File: src/rtl/audio_out_scheduler.sv
// ---------------------------------------------------------------------------
// audio_out_scheduler
//
// Paces 32-bit stereo sample words (L in [31:16], R in [15:0]) from the sound
// DMA requester into the I2S sender, one word per audio frame period. Samples
// are buffered in a small FIFO, a refill request is raised at a low-water
// mark, and silence is inserted on underrun or while muted.
//
// Ports (all logic sampled on posedge in_clk):
//   in_clk        system clock
//   rst_n         synchronous reset, active low
//   enable        1 = start/continue playback, 0 = drain and stop
//   mute          1 = emitted words forced to zero, FIFO still consumed
//   snd_req       refill request to the DMA engine (level)
//   snd_valid     DMA word valid
//   snd_data      DMA sample word
//   snd_ready     FIFO can accept a word (not full)
//   out_valid     one-cycle strobe to the sender's in_valid
//   out_data      word to the sender's in_data, holds last emitted value
//   busy          scheduler is not idle
//   underrun      sticky underrun flag, cleared on reset or on leaving IDLE
//   underrun_cnt  saturating count of silence words inserted by underrun
// ---------------------------------------------------------------------------
module audio_out_scheduler #(
  parameter int FIFO_DEPTH   = 8,
  parameter int LOW_WATER    = 3,
  parameter int PRIME_LEVEL  = 4,
  parameter int FRAME_PERIOD = 512
) (
  input  logic        in_clk,
  input  logic        rst_n,
  input  logic        enable,
  input  logic        mute,
  output logic        snd_req,
  input  logic        snd_valid,
  input  logic [31:0] snd_data,
  output logic        snd_ready,
  output logic        out_valid,
  output logic [31:0] out_data,
  output logic        busy,
  output logic        underrun,
  output logic [7:0]  underrun_cnt
);

  localparam int PTR_W = $clog2(FIFO_DEPTH);
  localparam int LVL_W = PTR_W + 1;
  localparam int CNT_W = $clog2(FRAME_PERIOD);

  typedef enum logic [1:0] {
    IDLE,
    PRIME,
    RUN,
    DRAIN
  } state_t;

  state_t             state;
  logic [PTR_W-1:0]   rd_ptr;
  logic [PTR_W-1:0]   wr_ptr;
  logic [LVL_W-1:0]   level;
  logic [CNT_W-1:0]   tick_cnt;
  logic [31:0]        fifo_mem [FIFO_DEPTH];

  logic full;
  logic empty;
  logic push;
  logic tc;
  logic pop;

  // Handshake and frame-tick decode. The terminal count only exists while
  // the scheduler is actually pacing words out (RUN or DRAIN); a pop is the
  // terminal count with something buffered, so the FIFO is never popped
  // while empty.
  assign full  = (level == LVL_W'(FIFO_DEPTH));
  assign empty = (level == '0);
  assign push  = snd_valid && !full;
  assign tc    = ((state == RUN) || (state == DRAIN)) &&
                 (tick_cnt == CNT_W'(FRAME_PERIOD - 1));
  assign pop   = tc && !empty;

  // Status outputs are pure decodes of registered state. Refill is only
  // requested while we intend to keep playing, never while idling or draining.
  assign snd_ready = !full;
  assign snd_req   = ((state == PRIME) || (state == RUN)) &&
                     (level <= LVL_W'(LOW_WATER));
  assign busy      = (state != IDLE);

  // Sample storage. Contents need no reset: the pointers and level define
  // what is valid, so a reset flush only has to clear those.
  always_ff @(posedge in_clk) begin
    if (push) begin
      fifo_mem[wr_ptr] <= snd_data;
    end
  end

  // FIFO bookkeeping. Pointers wrap naturally because the depth is a power
  // of two; a simultaneous push and pop moves both pointers and leaves the
  // level unchanged.
  always_ff @(posedge in_clk) begin
    if (!rst_n) begin
      rd_ptr <= '0;
      wr_ptr <= '0;
      level  <= '0;
    end else begin
      if (push) begin
        wr_ptr <= wr_ptr + PTR_W'(1);
      end
      if (pop) begin
        rd_ptr <= rd_ptr + PTR_W'(1);
      end
      case ({push, pop})
        2'b10:   level <= level + LVL_W'(1);
        2'b01:   level <= level - LVL_W'(1);
        default: level <= level;
      endcase
    end
  end

  // Playback state machine with registered emission outputs. The frame
  // counter is parked at zero outside RUN/DRAIN so that the first word after
  // priming comes out exactly one frame period after entering RUN. At a
  // terminal count the head word (or silence) is latched and strobed on the
  // following cycle. An underrun in RUN still emits a zero word, but drains
  // in DRAIN simply stop when the FIFO is empty.
  always_ff @(posedge in_clk) begin
    if (!rst_n) begin
      state        <= IDLE;
      tick_cnt     <= '0;
      out_valid    <= 1'b0;
      out_data     <= '0;
      underrun     <= 1'b0;
      underrun_cnt <= '0;
    end else begin
      out_valid <= 1'b0;
      case (state)
        IDLE: begin
          tick_cnt <= '0;
          if (enable) begin
            state    <= PRIME;
            underrun <= 1'b0;
          end
        end

        PRIME: begin
          tick_cnt <= '0;
          if (!enable) begin
            state <= IDLE;
          end else if (level >= LVL_W'(PRIME_LEVEL)) begin
            state <= RUN;
          end
        end

        RUN: begin
          if (tc) begin
            tick_cnt  <= '0;
            out_valid <= 1'b1;
            if (!empty) begin
              out_data <= mute ? 32'd0 : fifo_mem[rd_ptr];
              state    <= enable ? RUN : DRAIN;
            end else begin
              out_data <= 32'd0;
              underrun <= 1'b1;
              if (underrun_cnt != 8'hFF) begin
                underrun_cnt <= underrun_cnt + 8'd1;
              end
              state <= PRIME;
            end
          end else begin
            tick_cnt <= tick_cnt + CNT_W'(1);
            if (!enable) begin
              state <= DRAIN;
            end
          end
        end

        DRAIN: begin
          if (tc) begin
            tick_cnt <= '0;
            if (!empty) begin
              out_valid <= 1'b1;
              out_data  <= mute ? 32'd0 : fifo_mem[rd_ptr];
              state     <= enable ? RUN : DRAIN;
            end else begin
              state <= IDLE;
            end
          end else begin
            tick_cnt <= tick_cnt + CNT_W'(1);
            if (enable) begin
              state <= RUN;
            end
          end
        end

        default: begin
          state    <= IDLE;
          tick_cnt <= '0;
        end
      endcase
    end
  end

endmodule
File: config.mk
export PLATFORM = asap7
export DESIGN_NAME = audio_out_scheduler
export DESIGN_NICKNAME = d
export VERILOG_FILES = /design/src/rtl/audio_out_scheduler.sv
export SDC_FILE = /design/constraint.sdc
export NUM_CORES = 1
export LEC_CHECK = 0
export BUFFER_PORTS_ARGS = -buffer_cell BUFx4_ASAP7_75t_R
export CELL_PAD_IN_SITES_DETAIL_PLACEMENT = 0
export CELL_PAD_IN_SITES_GLOBAL_PLACEMENT = 2
export CORE_MARGIN = 1
export CORE_UTILIZATION = 45
export CORNER = WC
export CTS_BUF_LIST = BUFx8_ASAP7_75t_R
export DETAILED_ROUTE_END_ITERATION = 16
export GPL_TIMING_DRIVEN = 1
export PLACE_DENSITY = 0.93
export SLEW_MARGIN = 30
export SYNTH_ARGS = -nofsm -noshare
export SYNTH_HDL_FRONTEND = slang
export SYNTH_SLANG_ARGS = --single-unit
export TNS_END_PERCENT = 100
File: constraint.sdc
# times in ps, capacitances in fF
create_clock -name in_clk -period 1082 [get_ports in_clk]
set_input_delay 216.4 -clock in_clk [delete_from_list [all_inputs] [get_ports in_clk]]
set_output_delay 216.4 -clock in_clk [all_outputs]
set_load 5 [all_outputs]
File: asap7_excerpts/config.mk
# Some lines of asap7/config.mk
# A value set with ?= is a default, which the design's own settings replace.
export DONT_USE_CELLS          = *x1p*_ASAP7* *xp*_ASAP7*
export DONT_USE_CELLS          += SDF* ICG*
export IO_PLACER_H             ?= M4
export IO_PLACER_V             ?= M5
export MIN_ROUTING_LAYER       ?= M2
export MIN_CLK_ROUTING_LAYER   ?= M4
export MAX_ROUTING_LAYER       ?= M7
File: asap7_excerpts/tech.lef
# Some lines of asap7/lef/asap7_tech_1x_201209.lef
LAYER M2
  TYPE ROUTING ;
  DIRECTION HORIZONTAL ;
  WIDTH 0.018 ;
  PITCH 0.045 0.036 ;
END M2
LAYER M3
  TYPE ROUTING ;
  DIRECTION VERTICAL ;
  PITCH 0.036 ;
  WIDTH 0.018 ;
END M3
LAYER M4
  TYPE ROUTING ;
  DIRECTION HORIZONTAL ;
  PITCH 0.048 ;
  WIDTH 0.024 ;
END M4
LAYER M5
  TYPE ROUTING ;
  DIRECTION VERTICAL ;
  PITCH 0.048 ;
  WIDTH 0.024 ;
END M5
LAYER M6
  TYPE ROUTING ;
  DIRECTION HORIZONTAL ;
  PITCH 0.064 ;
  WIDTH 0.032 ;
END M6
LAYER M7
  TYPE ROUTING ;
  DIRECTION VERTICAL ;
  PITCH 0.064 ;
  WIDTH 0.032 ;
  TYPE ROUTING ;
  DIRECTION VERTICAL ;
END M7
# Some lines of asap7/lef/asap7sc7p5t_28_R_1x_220121a.lef
SITE asap7sc7p5t
  CLASS CORE ;
  SIZE 0.054 BY 0.270 ;
END asap7sc7p5t
File: asap7_excerpts/setRC.tcl
# Some lines of asap7/setRC.tcl
# Resistance in kohm and capacitance in fF, per um of wire. Final timing uses extracted values instead.
set_layer_rc -layer M2 -resistance 4.62311E-02 -capacitance 1.84542E-01
set_layer_rc -layer M3 -resistance 3.63251E-02 -capacitance 1.53955E-01
set_layer_rc -layer M4 -resistance 2.03083E-02 -capacitance 1.89434E-01
set_layer_rc -layer M5 -resistance 1.93005E-02 -capacitance 1.71593E-01
set_layer_rc -layer M6 -resistance 1.18619E-02 -capacitance 1.76146E-01
set_layer_rc -layer M7 -resistance 1.25311E-02 -capacitance 1.47030E-01
set_wire_rc -signal -resistance 3.23151E-02 -capacitance 1.73323E-01
set_wire_rc -clock -resistance 5.13971E-02 -capacitance 1.44549E-01
File: asap7_excerpts/cells.lib
/* Parts of the Liberty data used for synthesis and timing (excerpt, values as in the source).
   Cells: for some kinds of gate, the type with the most instances after synthesis (run 1). It also
   covers part of the worst setup path after layout (run 1). Some of that path's arcs have their
   delay table, in full. Where several tables fit an arc's edges, the slowest sets its delay; tables
   that set no delay on this path are left out. All files have the units and conditions of the
   first. Everything else is left out. */
/* asap7/lib/NLDM/asap7sc7p5t_INVBUF_RVT_SS_nldm_220122.lib.gz */
library (asap7sc7p5t_INVBUF_RVT_SS_nldm_211120) {
  delay_model : table_lookup;
  capacitive_load_unit (1,ff);
  leakage_power_unit : "1pW";
  time_unit : "1ps";
  voltage_unit : "1V";
  input_threshold_pct_fall : 50;
  input_threshold_pct_rise : 50;
  nom_temperature : 100;
  nom_voltage : 0.63;
  output_threshold_pct_fall : 50;
  output_threshold_pct_rise : 50;
  slew_lower_threshold_pct_fall : 10;
  slew_lower_threshold_pct_rise : 10;
  slew_upper_threshold_pct_fall : 90;
  slew_upper_threshold_pct_rise : 90;
  operating_conditions (PVT_0P63V_100C) {
    process : 1;
    temperature : 100;
    voltage : 0.63;
  }
  cell (INVx1_ASAP7_75t_R) {
    area : 0.04374;
    leakage_power () {
      value : 707.158;
    }
    pin (Y) {
      direction : output;
      function : "!A";
      max_capacitance : 46.08;
    }
    pin (A) {
      direction : input;
      capacitance : 0.578766;
    }
  }
}
/* asap7/lib/NLDM/asap7sc7p5t_SEQ_RVT_SS_nldm_220123.lib */
library (asap7sc7p5t_SEQ_RVT_SS_nldm_220123) {
  lu_table_template (delay_template_7x7) {
    variable_1 : input_net_transition;
    variable_2 : total_output_net_capacitance;
  }
  cell (DFFHQNx1_ASAP7_75t_R) {
    area : 0.2916;
    leakage_power () {
      value : 3148.24;
    }
    pin (QN) {
      direction : output;
      function : "IQN";
      max_capacitance : 46.08;
      timing () {
        related_pin : "CLK";
        timing_sense : non_unate;
        timing_type : rising_edge;
        cell_fall (delay_template_7x7) {
          index_1 ("5, 10, 20, 40, 80, 160, 320");
          index_2 ("0.72, 1.44, 2.88, 5.76, 11.52, 23.04, 46.08");
          values ( \
            "68.9433, 77.2515, 90.3294, 109.369, 140.568, 197.644, 309.42", \
            "70.7562, 79.0601, 92.1511, 111.196, 142.39, 199.458, 311.233", \
            "74.375, 82.6789, 95.7604, 114.813, 145.952, 203.077, 314.854", \
            "81.2066, 89.5065, 102.591, 121.647, 152.842, 209.916, 321.694", \
            "91.8459, 100.137, 113.216, 132.27, 163.476, 220.554, 332.333", \
            "106.723, 115.02, 128.135, 147.19, 178.431, 235.508, 347.295", \
            "127.73, 135.986, 149.019, 168.13, 199.333, 256.593, 368.331" \
          );
        }
      }
    }
    pin (CLK) {
      direction : input;
      capacitance : 0.446638;
    }
    pin (D) {
      direction : input;
      capacitance : 0.524726;
    }
    ff (IQN,IQNN) {
      clocked_on : "CLK";
      next_state : "!D";
    }
  }
}
/* asap7/lib/NLDM/asap7sc7p5t_SIMPLE_RVT_SS_nldm_211120.lib.gz */
library (asap7sc7p5t_SIMPLE_RVT_SS_nldm_211120) {
  lu_table_template (delay_template_7x7_x1) {
    variable_1 : input_net_transition;
    variable_2 : total_output_net_capacitance;
  }
  cell (NAND2x1_ASAP7_75t_R) {
    area : 0.08748;
    leakage_power () {
      value : 1019.9;
    }
    pin (Y) {
      direction : output;
      function : "(!A) + (!B)";
      max_capacitance : 46.08;
    }
    pin (A) {
      direction : input;
      capacitance : 0.924899;
    }
    pin (B) {
      direction : input;
      capacitance : 0.924444;
    }
  }
  cell (XOR2x2_ASAP7_75t_R) {
    area : 0.16038;
    pin (Y) {
      direction : output;
      function : "(A * !B) + (!A * B)";
      max_capacitance : 92.16;
      timing () {
        related_pin : "B";
        timing_sense : negative_unate;
        timing_type : combinational;
        when : "A";
        cell_rise (delay_template_7x7_x1) {
          index_1 ("5, 10, 20, 40, 80, 160, 320");
          index_2 ("1.44, 2.88, 5.76, 11.52, 23.04, 46.08, 92.16");
          values ( \
            "48.0497, 54.0224, 64.3337, 83.3886, 120.534, 194.388, 341.919", \
            "49.7618, 55.7399, 66.0487, 85.1053, 122.241, 196.098, 343.629", \
            "53.2917, 59.2748, 69.5745, 88.6406, 125.774, 199.636, 347.158", \
            "59.9333, 65.8999, 76.2168, 95.2754, 132.416, 206.286, 353.81", \
            "69.838, 75.7896, 86.1243, 105.15, 142.285, 216.159, 363.678", \
            "83.8464, 89.8655, 100.182, 119.226, 156.364, 230.307, 377.755", \
            "102.934, 108.948, 119.326, 138.453, 175.631, 249.431, 397.015" \
          );
        }
      }
    }
    pin (A) {
      direction : input;
      capacitance : 0.847255;
    }
    pin (B) {
      direction : input;
      capacitance : 0.901156;
    }
  }
}
== Word-level counts from Yosys, hierarchy flattened ==
Memories as Yosys holds them, arrays and structs flattened. A register that Yosys moved wholly into a read port is not among the register bits.
Index checks and enable logic that the tools add are counted.
Word-level totals
  input port bits: 37
  memories: 1
  bits in registers: 63
  bits in writable memories: 256
  logic and storage cells: 86
  output and inout port bits: 45
Memory list
  fifo_mem: depth 8, width 32, read ports 1, clocked after Yosys merged registers in 1, write ports 1, line 61  | logic [31:0] fifo_mem [FIFO_DEPTH];
Cells by class
  eq/ne operators: 16
  reductions and logical operators: 20
  $add $sub $neg: 6
  $lt $le $gt $ge: 2
  multiplexer cells: 32
Operators with widths (count)
  $mux W32: 5
  $pmux W32 S2: 1
  $mux W2: 9
  $pmux W9 S2: 1
  $reduce_and A4 Y1: 4
  $ne A2 B2 Y1 const B: 5
  $add A9 B1 Y9 const B: 1
  $eq A9 B9 Y1 const B: 1
  $mux W1: 9
  $mux W9: 1
  $add A8 B1 Y8 const B: 1
  $ne A8 B8 Y1 const B: 1
  $pmux W2 S4: 1
  $pmux W4 S2: 1
  $reduce_bool A2 Y1: 4
  $add A3 B1 Y3 const B: 2
  $eq A2 B2 Y1 const B: 3
  $mux W3: 2
  $ne A3 B3 Y1 const B: 2
  $add A4 B1 Y4 const B: 1
  $eq A2 B1 Y1 const B: 2
  $eq A4 B4 Y1 const B: 1
  $ge A4 B3 Y1 const B: 1
  $le A4 B2 Y1 const B: 1
  other kinds (9): 16

== Longest topological paths before layout ==
Gate-level depths: netlist (run 1).
  depth in word-level cells: 6
  gate-level depth with buffers: 9
  gate-level depth less buffers: 5

== Worst setup path after synthesis (run 1) ==
No wires, ideal clock.
  path kind: input -> register
  start point: input rst_n
  end point: register out_data[31]
  buffers on the path: 3
  setup time: 29.9 ps
  arrival: 482.6 ps
  stages on the path: 7
  data required time: 1052.1 ps
  slack: 569.6 ps
  cell sequence: BUFx2 -> AND2x2 -> INVx1 -> OR4x1 -> BUFx6f -> BUFx12f -> OAI22x1
RTL lines
  start: declaration: line 31  | input logic rst_n,
  end signal: assignment: line 157  | out_data <= mute ? 32'd0 : fifo_mem[rd_ptr];
  end signal: assignment: line 180  | out_data <= mute ? 32'd0 : fifo_mem[rd_ptr];
  end: declaration: line 39  | output logic [31:0] out_data,

== Final worst setup path (run 1) ==
  start point: register state[0]
  end point: output snd_req
Between the ends
  longest elaborated chain between the ends: 3
  elaborated cells on any way between the ends: 4
  classes of those cells: eq/ne: 2; reduce/logical: 2
RTL lines
  start: declaration: line 56  | state_t state;
  start signal: assignment: line 158  | state <= enable ? RUN : DRAIN;
  start signal: assignment: line 181  | state <= enable ? RUN : DRAIN;
  $eq A2 B1 Y1 or $eq A2 B2 Y1 (tied branches): line 83  | assign snd_req = ((state == PRIME) || (state == RUN)) &&
  $logic_or A1 B1 Y1 *: line 83
  $logic_and A1 B1 Y1 *: line 83
  end: declaration: line 34  | output logic snd_req,
Every way passes the cells marked *; elsewhere a longest branch is shown, timed or not.

== Cells and area after synthesis (run 1), for the excerpt's cell types ==
Instances and area
  DFFHQNx1: count 322, area 93.895 µm²
  NAND2x1: count 301, area 26.331 µm²
  INVx1: count 186, area 8.136 µm²
  XOR2x2: count 6, area 0.962 µm²
  other types (28): count 836, area 81.531 µm²
  total: count 1651, area 210.856 µm²

== Worst setup path after layout (run 1), arc by arc ==
With extracted wires. A load is pins plus wire; the timer also models wire resistance, so a delay can differ from the table's value at that load.
Launch
  path kind: register -> output
  clock arrival at the launching flip-flop: 120.2 ps
Arc by arc
  DFFHQNx1: timing arc CLK to QN, transitions rise to fall, input wire delay 0.0 ps, slew at the input 20.9 ps, fanout 12, load 9.18 fF, cell delay 133.0 ps
  XOR2x2: timing arc B to Y, transitions fall to rise, input wire delay 1.4 ps, slew at the input 119.5 ps, fanout 1, load 0.74 fF, cell delay 73.8 ps
  AND3x1: timing arc C to Y, transitions rise to rise, input wire delay 0.1 ps, slew at the input 18.4 ps, fanout 1, load 0.87 fF, cell delay 38.4 ps
  BUFx4: timing arc A to Y, transitions rise to rise, input wire delay 0.1 ps, slew at the input 24.3 ps, fanout 1, load 5.33 fF, cell delay 45.4 ps
End of the path
  arrival: 412.9 ps
  data required time: 865.6 ps
  slack: 452.7 ps

==> results.sh, run 1 <==
export IMPL_path_cells="XOR2x2, AND3x1, BUFx4"
export IMPL_grt_overflow=0
export IMPL_slew_headroom_pct=35.3
export IMPL_period_minus_slack_ps=629
export IMPL_place_congestion=0.525
export IMPL_grt_max_degree=73
export IMPL_vias=13300
export IMPL_htree_levels=2
export IMPL_diodes=0
export IMPL_insertion_delay_ps=121
export IMPL_cp_required_ps=866
export IMPL_rows=79
export IMPL_dr_pass1_iters=3
export IMPL_grt_use_m3_pct=16.4
export IMPL_hold_path_class="reg2reg"
export IMPL_drc=0
export IMPL_netlist_instances=1651
export IMPL_m2_usage_pct=20.1
export IMPL_ctsResizeCount=0
export IMPL_power_density_nw_per_um2=3490
export IMPL_path_max_fanout=12
export IMPL_layout_nets=1729
export IMPL_yosys_warnings=1
export IMPL_yosys_area_top_type="DFFHQNx1"
export IMPL_arrival_ps=413
export IMPL_vias_per_cell=7.08
export IMPL_fmax_mhz=1590
export IMPL_grt_busiest_layer="M2"
export IMPL_dp_cells=1786
export IMPL_fin_cells=1881
export IMPL_die_w_um=23.6
export IMPL_timing_hold_violations_final=0
export IMPL_wirelength_mm=3.90
export IMPL_worstHoldStart="out_data[18]$_SDFFE_PN0P_"
export IMPL_cap_violations=0
export IMPL_place_area_um2=216
export IMPL_cts_hold_buf=0
export IMPL_ios=82
export IMPL_design_area_um2=232
export IMPL_grt_pass1_wl_mm=6.18
export IMPL_coreArea_um2=461
export IMPL_cts_sinks=322
export IMPL_place_ws_ps=419
export IMPL_syn_nets=1688
export IMPL_fin_setup_tns_ps=0
export IMPL_fp_dieH_um=23.6
export IMPL_area_growth_pct=10.2
export IMPL_ys_seq_area_share_pct=44.5
export IMPL_ys_flop_type="DFFHQNx1"
export IMPL_final_max_slew_violation_count=0
export IMPL_fin_crit_sh_pct=58.2
export IMPL_peakVddDrop_mv=1.78
export IMPL_critPathCaptureType="output port"
export IMPL_wl_per_cell_um=2.08
export IMPL_utilization_pct=50.4
export IMPL_r2r_start="tick_cnt[0]$_SDFF_PP0_"
export IMPL_hpwl_mm=2.16
export IMPL_grt_setup_unrepaired="no"
export IMPL_setup_worst_path_start="state[0]$_SDFFE_PN0P_"
export IMPL_drive_gt1_share_pct=27.6
export IMPL_worst_pin_slew_ps=207
export IMPL_first_global_vias=12300
export IMPL_syn_avg_cell_area_um2=0.128
export IMPL_yosysMostFrequentCell="DFFHQNx1"
export IMPL_async_reset_ff_share_pct=0
export IMPL_worst_slack_ps=453
export IMPL_leakagePower_nw=3010
export IMPL_start_util_pct=45.8
export IMPL_critical_path_slowest_cell="DFFHQNx1"
export IMPL_cts_tree="built"
export IMPL_synth_seq_cells=322
export IMPL_path_buf_inv=1
export IMPL_cts_path_max_buffers=3
export IMPL_die_area_um2=559
export IMPL_whs_ps=76.6
export IMPL_numPortBuffers=81
export IMPL_track_usage_pct=8.41
export IMPL_drt_iter0_drc=201
export IMPL_crit_path_max_incr_delay_ps=133
export IMPL_cts_buffers=42
export IMPL_m4_usage_pct=2.33
export IMPL_cts_setup_buffers=0
export IMPL_setup_viol=0
export IMPL_worst_setup_path_start_kind="flop"
export IMPL_crit_type="reg2out"
export IMPL_status="completed"
export IMPL_yosysTopAreaCellShare_pct=44.5
export IMPL_netlist_area_um2=211
export IMPL_synth_commonest_cells="322 x DFFHQNx1, 301 x NAND2x1, 186 x INVx1"
export IMPL_clk_pin_slew_ps=21
export IMPL_clock_skew_ps=8.17
export IMPL_finalPower_mw=0.811
export IMPL_nFillCells=2349
export IMPL_cp_top_family="flip-flops"
export IMPL_synth_area_leaders="DFFHQNx1 45%, NAND2x1 12%, OA211x2 7.3%"
export IMPL_synth_cell_types=32
export IMPL_cts_root_buffer_cell="BUFx8"
export IMPL_ant_nets=0
## kinds of logic after synthesis
group / Yosys count / synth area share (%)
xor gates and xnor gates: 10 / 0.761
AOI/OAI and AO/OA: 448 / 22.5
DFF: 322 / 44.5
buffers and inverters: 310 / 8.51
and+or+nand+nor: 561 / 23.7
## metal layers
metal	part of all wire [%]	wire (um)	vias up
M1	-	-	5511
M2	43	1690	7232
M3	46	1800	468
M4	7.1	278	107
M5	3.4	134	0
M6	0	0	0
M7	0	0	-
## worst reg2reg max path, stage delays in order, from the launching register on
cell	delay, ps
DFFHQNx1	103
OR5x1	106
OR4x2	89
OR2x6	49
OR4x1	93
BUFx2	100
OAI22x1	50
## cells in the final DEF (no fill, tap or decap), types with 5 or more instances in the layout
master and n:
BUFx4 81, BUFx3 6, NOR2x1 132, AND2x2 11, NAND2x1 301, OA211x2 132
BUFx12f 5, OAI21x1 8, BUFx8 54, AO21x1 135, INVx1 203, OAI22x1 33
AND4x1 6, OA21x2 133, AOI21x1 5, AND3x1 16, DFFHQNx1 319, BUFx5 10
XOR2x2 6, BUFx16f 13, OR4x1 10, OR3x1 69
## layout make-up
type | count | area (um2) | share of cell area [%]
Inverter | 186 | 8.19 | 3.53
Timing Repair Buffer | 121 | 16.0 | 6.87
Clock inverter | 21 | 1.21 | 0.521
Sequential cell | 322 | 94.0 | 40.4
Tap cell | 158 | 4.61 | 1.98
Clock buffer | 54 | 9.45 | 4.07
Multi-Input combinational cell | 1019 | 99.0 | 42.6
## flip-flops by register name, indices dropped and copies added, names as in the netlist, named ones only
name / cells
fifo_mem: 256
wr_ptr: 3
level: 4
out_valid: 1
rd_ptr: 3
tick_cnt: 9
underrun: 1
underrun_cnt: 8
out_data: 32
state: 2
## path summary, 6_finish.rpt
| kind | endpoint | slack [ps] | depth (start not counted) |
|---|---|---|---|
| max | snd_req | 453 | 3 |
| min | out_data[18]$_SDFFE_PN0P_ | 77 | 1 |
| max reg2reg | out_data[16]$_SDFFE_PN0P_ | 460 | 6 |
| min reg2reg | out_data[18]$_SDFFE_PN0P_ | 77 | 1 |
## report_power, final
group,switching [mW],internal (mW)
registers,0.0400,0.369
clock network,0.0981,0.135
logic,0.0596,0.106
(Power assumes the default switching activity.)
==> run 2: changes to the inputs <==
CORE_UTILIZATION = 42   (was 45)
PLACE_DENSITY = 0.88   (was 0.93)
clock period = 600 ps   (was 1082 ps; I/O delays follow)
==> results.sh, run 2 (synthesis results as in run 1) <==
export IMPL_status="completed"
export IMPL_ant_nets=0
export IMPL_utilization_pct=46.0
export IMPL_finalPower_mw=1.43
export IMPL_track_usage_pct=8.12
export IMPL_grt_pass1_wl_mm=6.26
export IMPL_slew_headroom_pct=41.0
export IMPL_worst_pin_slew_ps=189
export IMPL_fin_cells=1881
export IMPL_path_cells="XOR2x2, AND3x1, BUFx4"
export IMPL_power_density_nw_per_um2=6280
export IMPL_fin_crit_sh_pct=89.3
export IMPL_place_congestion=0.524
export IMPL_crit_type="reg2out"
export IMPL_critPathCaptureType="output port"
export IMPL_place_ws_ps=80.7
export IMPL_crit_path_max_incr_delay_ps=136
export IMPL_htree_levels=2
export IMPL_wl_m3_mm=1.83
export IMPL_fmax_mhz=1870
export IMPL_insertion_delay_ps=122
export IMPL_timing_hold_violations_final=0
export IMPL_top_regs="fifo_mem: 256 flops, out_data: 32 flops, tick_cnt: 9 flops"
export IMPL_whs_path_depth=2
export IMPL_worst_slack_ps=64.3
export IMPL_rows=82
export IMPL_path_max_fanout=12
export IMPL_dr_pass1_iters=4
export IMPL_grt_setup_unrepaired="no"
export IMPL_cts_setup_buffers=0
export IMPL_grt_overflow=0
export IMPL_worst_r2r_path_depth=6
export IMPL_dp_cells=1809
export IMPL_vias_per_cell=7.15
export IMPL_grt_max_degree=65
export IMPL_final_max_slew_violation_count=0
export IMPL_drc=0
export IMPL_cap_violations=0
export IMPL_cts_root_buffer_cell="BUFx8"
export IMPL_die_w_um=24.4
export IMPL_hold_path_class="in2reg"
export IMPL_leakagePower_nw=2840
export IMPL_die_area_um2=596
export IMPL_critical_path_slowest_cell="DFFHQNx1"
export IMPL_layout_nets=1726
export IMPL_place_area_um2=218
export IMPL_drt_m2_wl_mm=1.74
export IMPL_fp_dieH_um=24.4
export IMPL_whs_ps=52.6
export IMPL_drt_iter0_drc=291
export IMPL_cts_hold_buf=0
export IMPL_top_layer_used="M5"
export IMPL_ios=82
export IMPL_mostFrequentLayoutCell="DFFHQNx1"
export IMPL_cp_required_ps=480
export IMPL_setup_viol=0
export IMPL_peakVddDrop_mv=1.79
export IMPL_largest_reg_flops=256
export IMPL_area_growth_pct=7.96
export IMPL_largest_register="fifo_mem"
export IMPL_start_util_pct=42.6
export IMPL_first_global_vias=12400
export IMPL_wl_m4_um=280
export IMPL_cts_path_max_buffers=3
export IMPL_diodes=0
export IMPL_ctsResizeCount=0
export IMPL_coreArea_um2=495
export IMPL_numPortBuffers=81
export IMPL_clock_skew_ps=8.16
export IMPL_worst_setup_path_start_kind="flop"
export IMPL_wl_per_cell_um=2.11
export IMPL_nFillCells=2532
export IMPL_wirelength_mm=3.97
export IMPL_cts_buffers=42
export IMPL_arrival_ps=416
export IMPL_vias=13500
export IMPL_hpwl_mm=2.32
export IMPL_design_area_um2=228
export IMPL_drive_gt1_share_pct=27.3
export IMPL_layout_common_cells="319 x DFFHQNx1, 301 x NAND2x1, 204 x INVx1"
export IMPL_cts_sinks=322
export IMPL_cts_tree="built"
export IMPL_clk_pin_slew_ps=23
export IMPL_period_minus_slack_ps=536
export IMPL_fin_setup_tns_ps=0
run 2: area by class of cell:
type | instances | area (um2) | area share (%)
clock buffer | 48 | 8.40 | 3.69
clock inverter | 24 | 1.14 | 0.500
inverter | 186 | 8.18 | 3.59
multi-input combinational | 1019 | 99.0 | 43.5
sequential | 322 | 94.0 | 41.3
tap | 164 | 4.78 | 2.10
timing repair buffer | 118 | 12.2 | 5.35
run 2: worst max-delay path: cells and delay by family, from the launching register on:
kind / cells / cell delay, ps
and+or+nand+nor: 1 / 38
buffers and inverters: 1 / 45
DFF: 1 / 136
xor gates and xnor gates: 1 / 74
run 2: routing by layer:
layer  GRT usage, %  up-vias
M1                -     5502
M2             19.6     7368
M3             15.7      474
M4             2.54      108
M7                0        -
M6                0        0
M5             1.86        0
run 2: final timing paths:
path	start	end	slack, ps
max	state[0]$_SDFFE_PN0P_	snd_req	64
min	snd_data[5]	fifo_mem[5][5]$_DFFE_PP_	53
max reg2reg	tick_cnt[0]$_SDFF_PP0_	out_data[17]$_SDFFE_PN0P_	70
min reg2reg	out_data[15]$_SDFFE_PN0P_	out_data[15]$_SDFFE_PN0P_	77
run 2: power by group:
group	switching (mW)	internal (mW)	total (mW)
Combinational	0.107	0.187	0.296
Sequential	0.0723	0.666	0.739
Clock	0.175	0.217	0.393
Total	0.355	1.07	1.43
==> run 3: changes to the inputs <==
HOLD_SLACK_MARGIN = 2.0   (was default)
RECOVER_POWER = 50   (was default)
==> results.sh, run 3 (synthesis results as in run 1) <==
export IMPL_whs_path_depth=2
export IMPL_cts_path_max_buffers=3
export IMPL_largest_register="fifo_mem"
export IMPL_dr_pass1_iters=4
export IMPL_htree_levels=2
export IMPL_clk_pin_slew_ps=23
export IMPL_grt_max_degree=65
export IMPL_violations="slew limit"
export IMPL_clock_skew_ps=8.16
export IMPL_worst_setup_path_start_kind="flop"
export IMPL_period_minus_slack_ps=550
export IMPL_worst_slack_ps=49.8
export IMPL_critPathCaptureType="flop"
export IMPL_cts_hold_buf=0
export IMPL_cts_tree="built"
export IMPL_die_w_um=24.4
export IMPL_place_ws_ps=80.7
export IMPL_start_util_pct=42.6
export IMPL_ios=82
export IMPL_hpwl_mm=2.32
export IMPL_place_area_um2=218
export IMPL_largest_reg_flops=256
export IMPL_wirelength_mm=3.97
export IMPL_dp_cells=1809
export IMPL_area_growth_pct=7.81
export IMPL_layout_common_cells="319 x DFFHQNx1, 301 x NAND2x1, 204 x INVx1"
export IMPL_diodes=0
export IMPL_leakagePower_nw=2820
export IMPL_vias_per_cell=7.15
export IMPL_ctsResizeCount=0
export IMPL_drt_iter0_drc=294
export IMPL_fin_setup_tns_ps=0
export IMPL_fmax_mhz=1820
export IMPL_numPortBuffers=81
export IMPL_fin_crit_sh_pct=91.7
export IMPL_design_area_um2=227
export IMPL_timing_hold_violations_final=0
export IMPL_cp_required_ps=697
export IMPL_grt_pass1_wl_mm=6.26
export IMPL_top_regs="fifo_mem: 256 flops, out_data: 32 flops, tick_cnt: 9 flops"
export IMPL_setup_viol=0
export IMPL_insertion_delay_ps=121
export IMPL_fp_dieH_um=24.4
export IMPL_slew_headroom_pct=-2.68
export IMPL_arrival_ps=647
export IMPL_finalPower_mw=1.43
export IMPL_drc=0
export IMPL_fin_cells=1881
export IMPL_cap_violations=0
export IMPL_wl_per_cell_um=2.11
export IMPL_power_density_nw_per_um2=6280
export IMPL_vias=13500
export IMPL_peakVddDrop_mv=1.79
export IMPL_drive_gt1_share_pct=27.3
export IMPL_mostFrequentLayoutCell="DFFHQNx1"
export IMPL_cts_sinks=322
export IMPL_die_area_um2=596
export IMPL_worst_r2r_path_depth=6
export IMPL_worst_pin_slew_ps=329
export IMPL_cts_setup_buffers=0
export IMPL_cts_buffers=42
export IMPL_rows=82
export IMPL_path_max_fanout=41
export IMPL_track_usage_pct=8.12
export IMPL_nFillCells=2538
export IMPL_ant_nets=0
export IMPL_hold_path_class="in2reg"
export IMPL_coreArea_um2=495
export IMPL_status="finished, violations left"
export IMPL_place_congestion=0.524
export IMPL_crit_type="reg2reg"
export IMPL_grt_overflow=0
export IMPL_layout_nets=1726
export IMPL_cts_root_buffer_cell="BUFx8"
export IMPL_whs_ps=52.1
export IMPL_final_max_slew_violation_count=65
export IMPL_grt_setup_unrepaired="no"
export IMPL_rrSetupSlack_ps=50
export IMPL_utilization_pct=45.9
export IMPL_first_global_vias=12400
==> run 3: cell count changes in the layout (fill, tap and decap cells not counted) <==
cell    change
BUFx2       +4
OR2x6       -1
OR2x2       +1
BUFx6f      -1
BUFx5       -3
OR4x2       -1
OR4x1       +1
==> run 3: worst max-delay path, stage by stage, from the launching register on <==
cell      delay (ps)
DFFHQNx1         116
NAND3x1           58
OAI21x1           49
OR4x1             72
BUFx2            122
NAND2x1           46
OA21x2            40
==> run 3: final cells by class <==
type | instances | area, um2 | share of cell area, %
Multi-Input combinational cell | 1019 | 98.9 | 43.5
Sequential cell | 322 | 94.0 | 41.3
Timing Repair Buffer | 118 | 12.0 | 5.27
Clock buffer | 48 | 8.40 | 3.69
Inverter | 186 | 8.18 | 3.60
Tap cell | 164 | 4.78 | 2.10
Clock inverter | 24 | 1.14 | 0.500
==> run 3: final timing paths <==
| path | startpoint | endpoint |
|---|---|---|
| worst max-delay path | level[0]$_SDFFE_PN0P_ | fifo_mem[7][18]$_DFFE_PP_ |
| worst min-delay path | snd_data[5] | fifo_mem[5][5]$_DFFE_PP_ |
| worst max register to register | level[0]$_SDFFE_PN0P_ | fifo_mem[7][18]$_DFFE_PP_ |
| worst min register to register | out_data[14]$_SDFFE_PN0P_ | out_data[14]$_SDFFE_PN0P_ |
==> run 3: power breakdown <==
group          leakage (nW)  switching (mW)  internal [mW]
Clock                   169           0.175          0.217
Sequential              999          0.0723          0.666
Combinational          1660           0.107          0.187
==> run 3: per-layer routing <==
| layer | wire (um) | vias to the layer above | track usage, % |
|---|---|---|---|
| M1 | - | 5502 | - |
| M2 | 1740 | 7370 | 19.6 |
| M3 | 1830 | 468 | 15.7 |
| M4 | 281 | 110 | 2.54 |
| M5 | 113 | 0 | 1.86 |
| M6 | 0 | 0 | 0 |
| M7 | 0 | - | 0 |
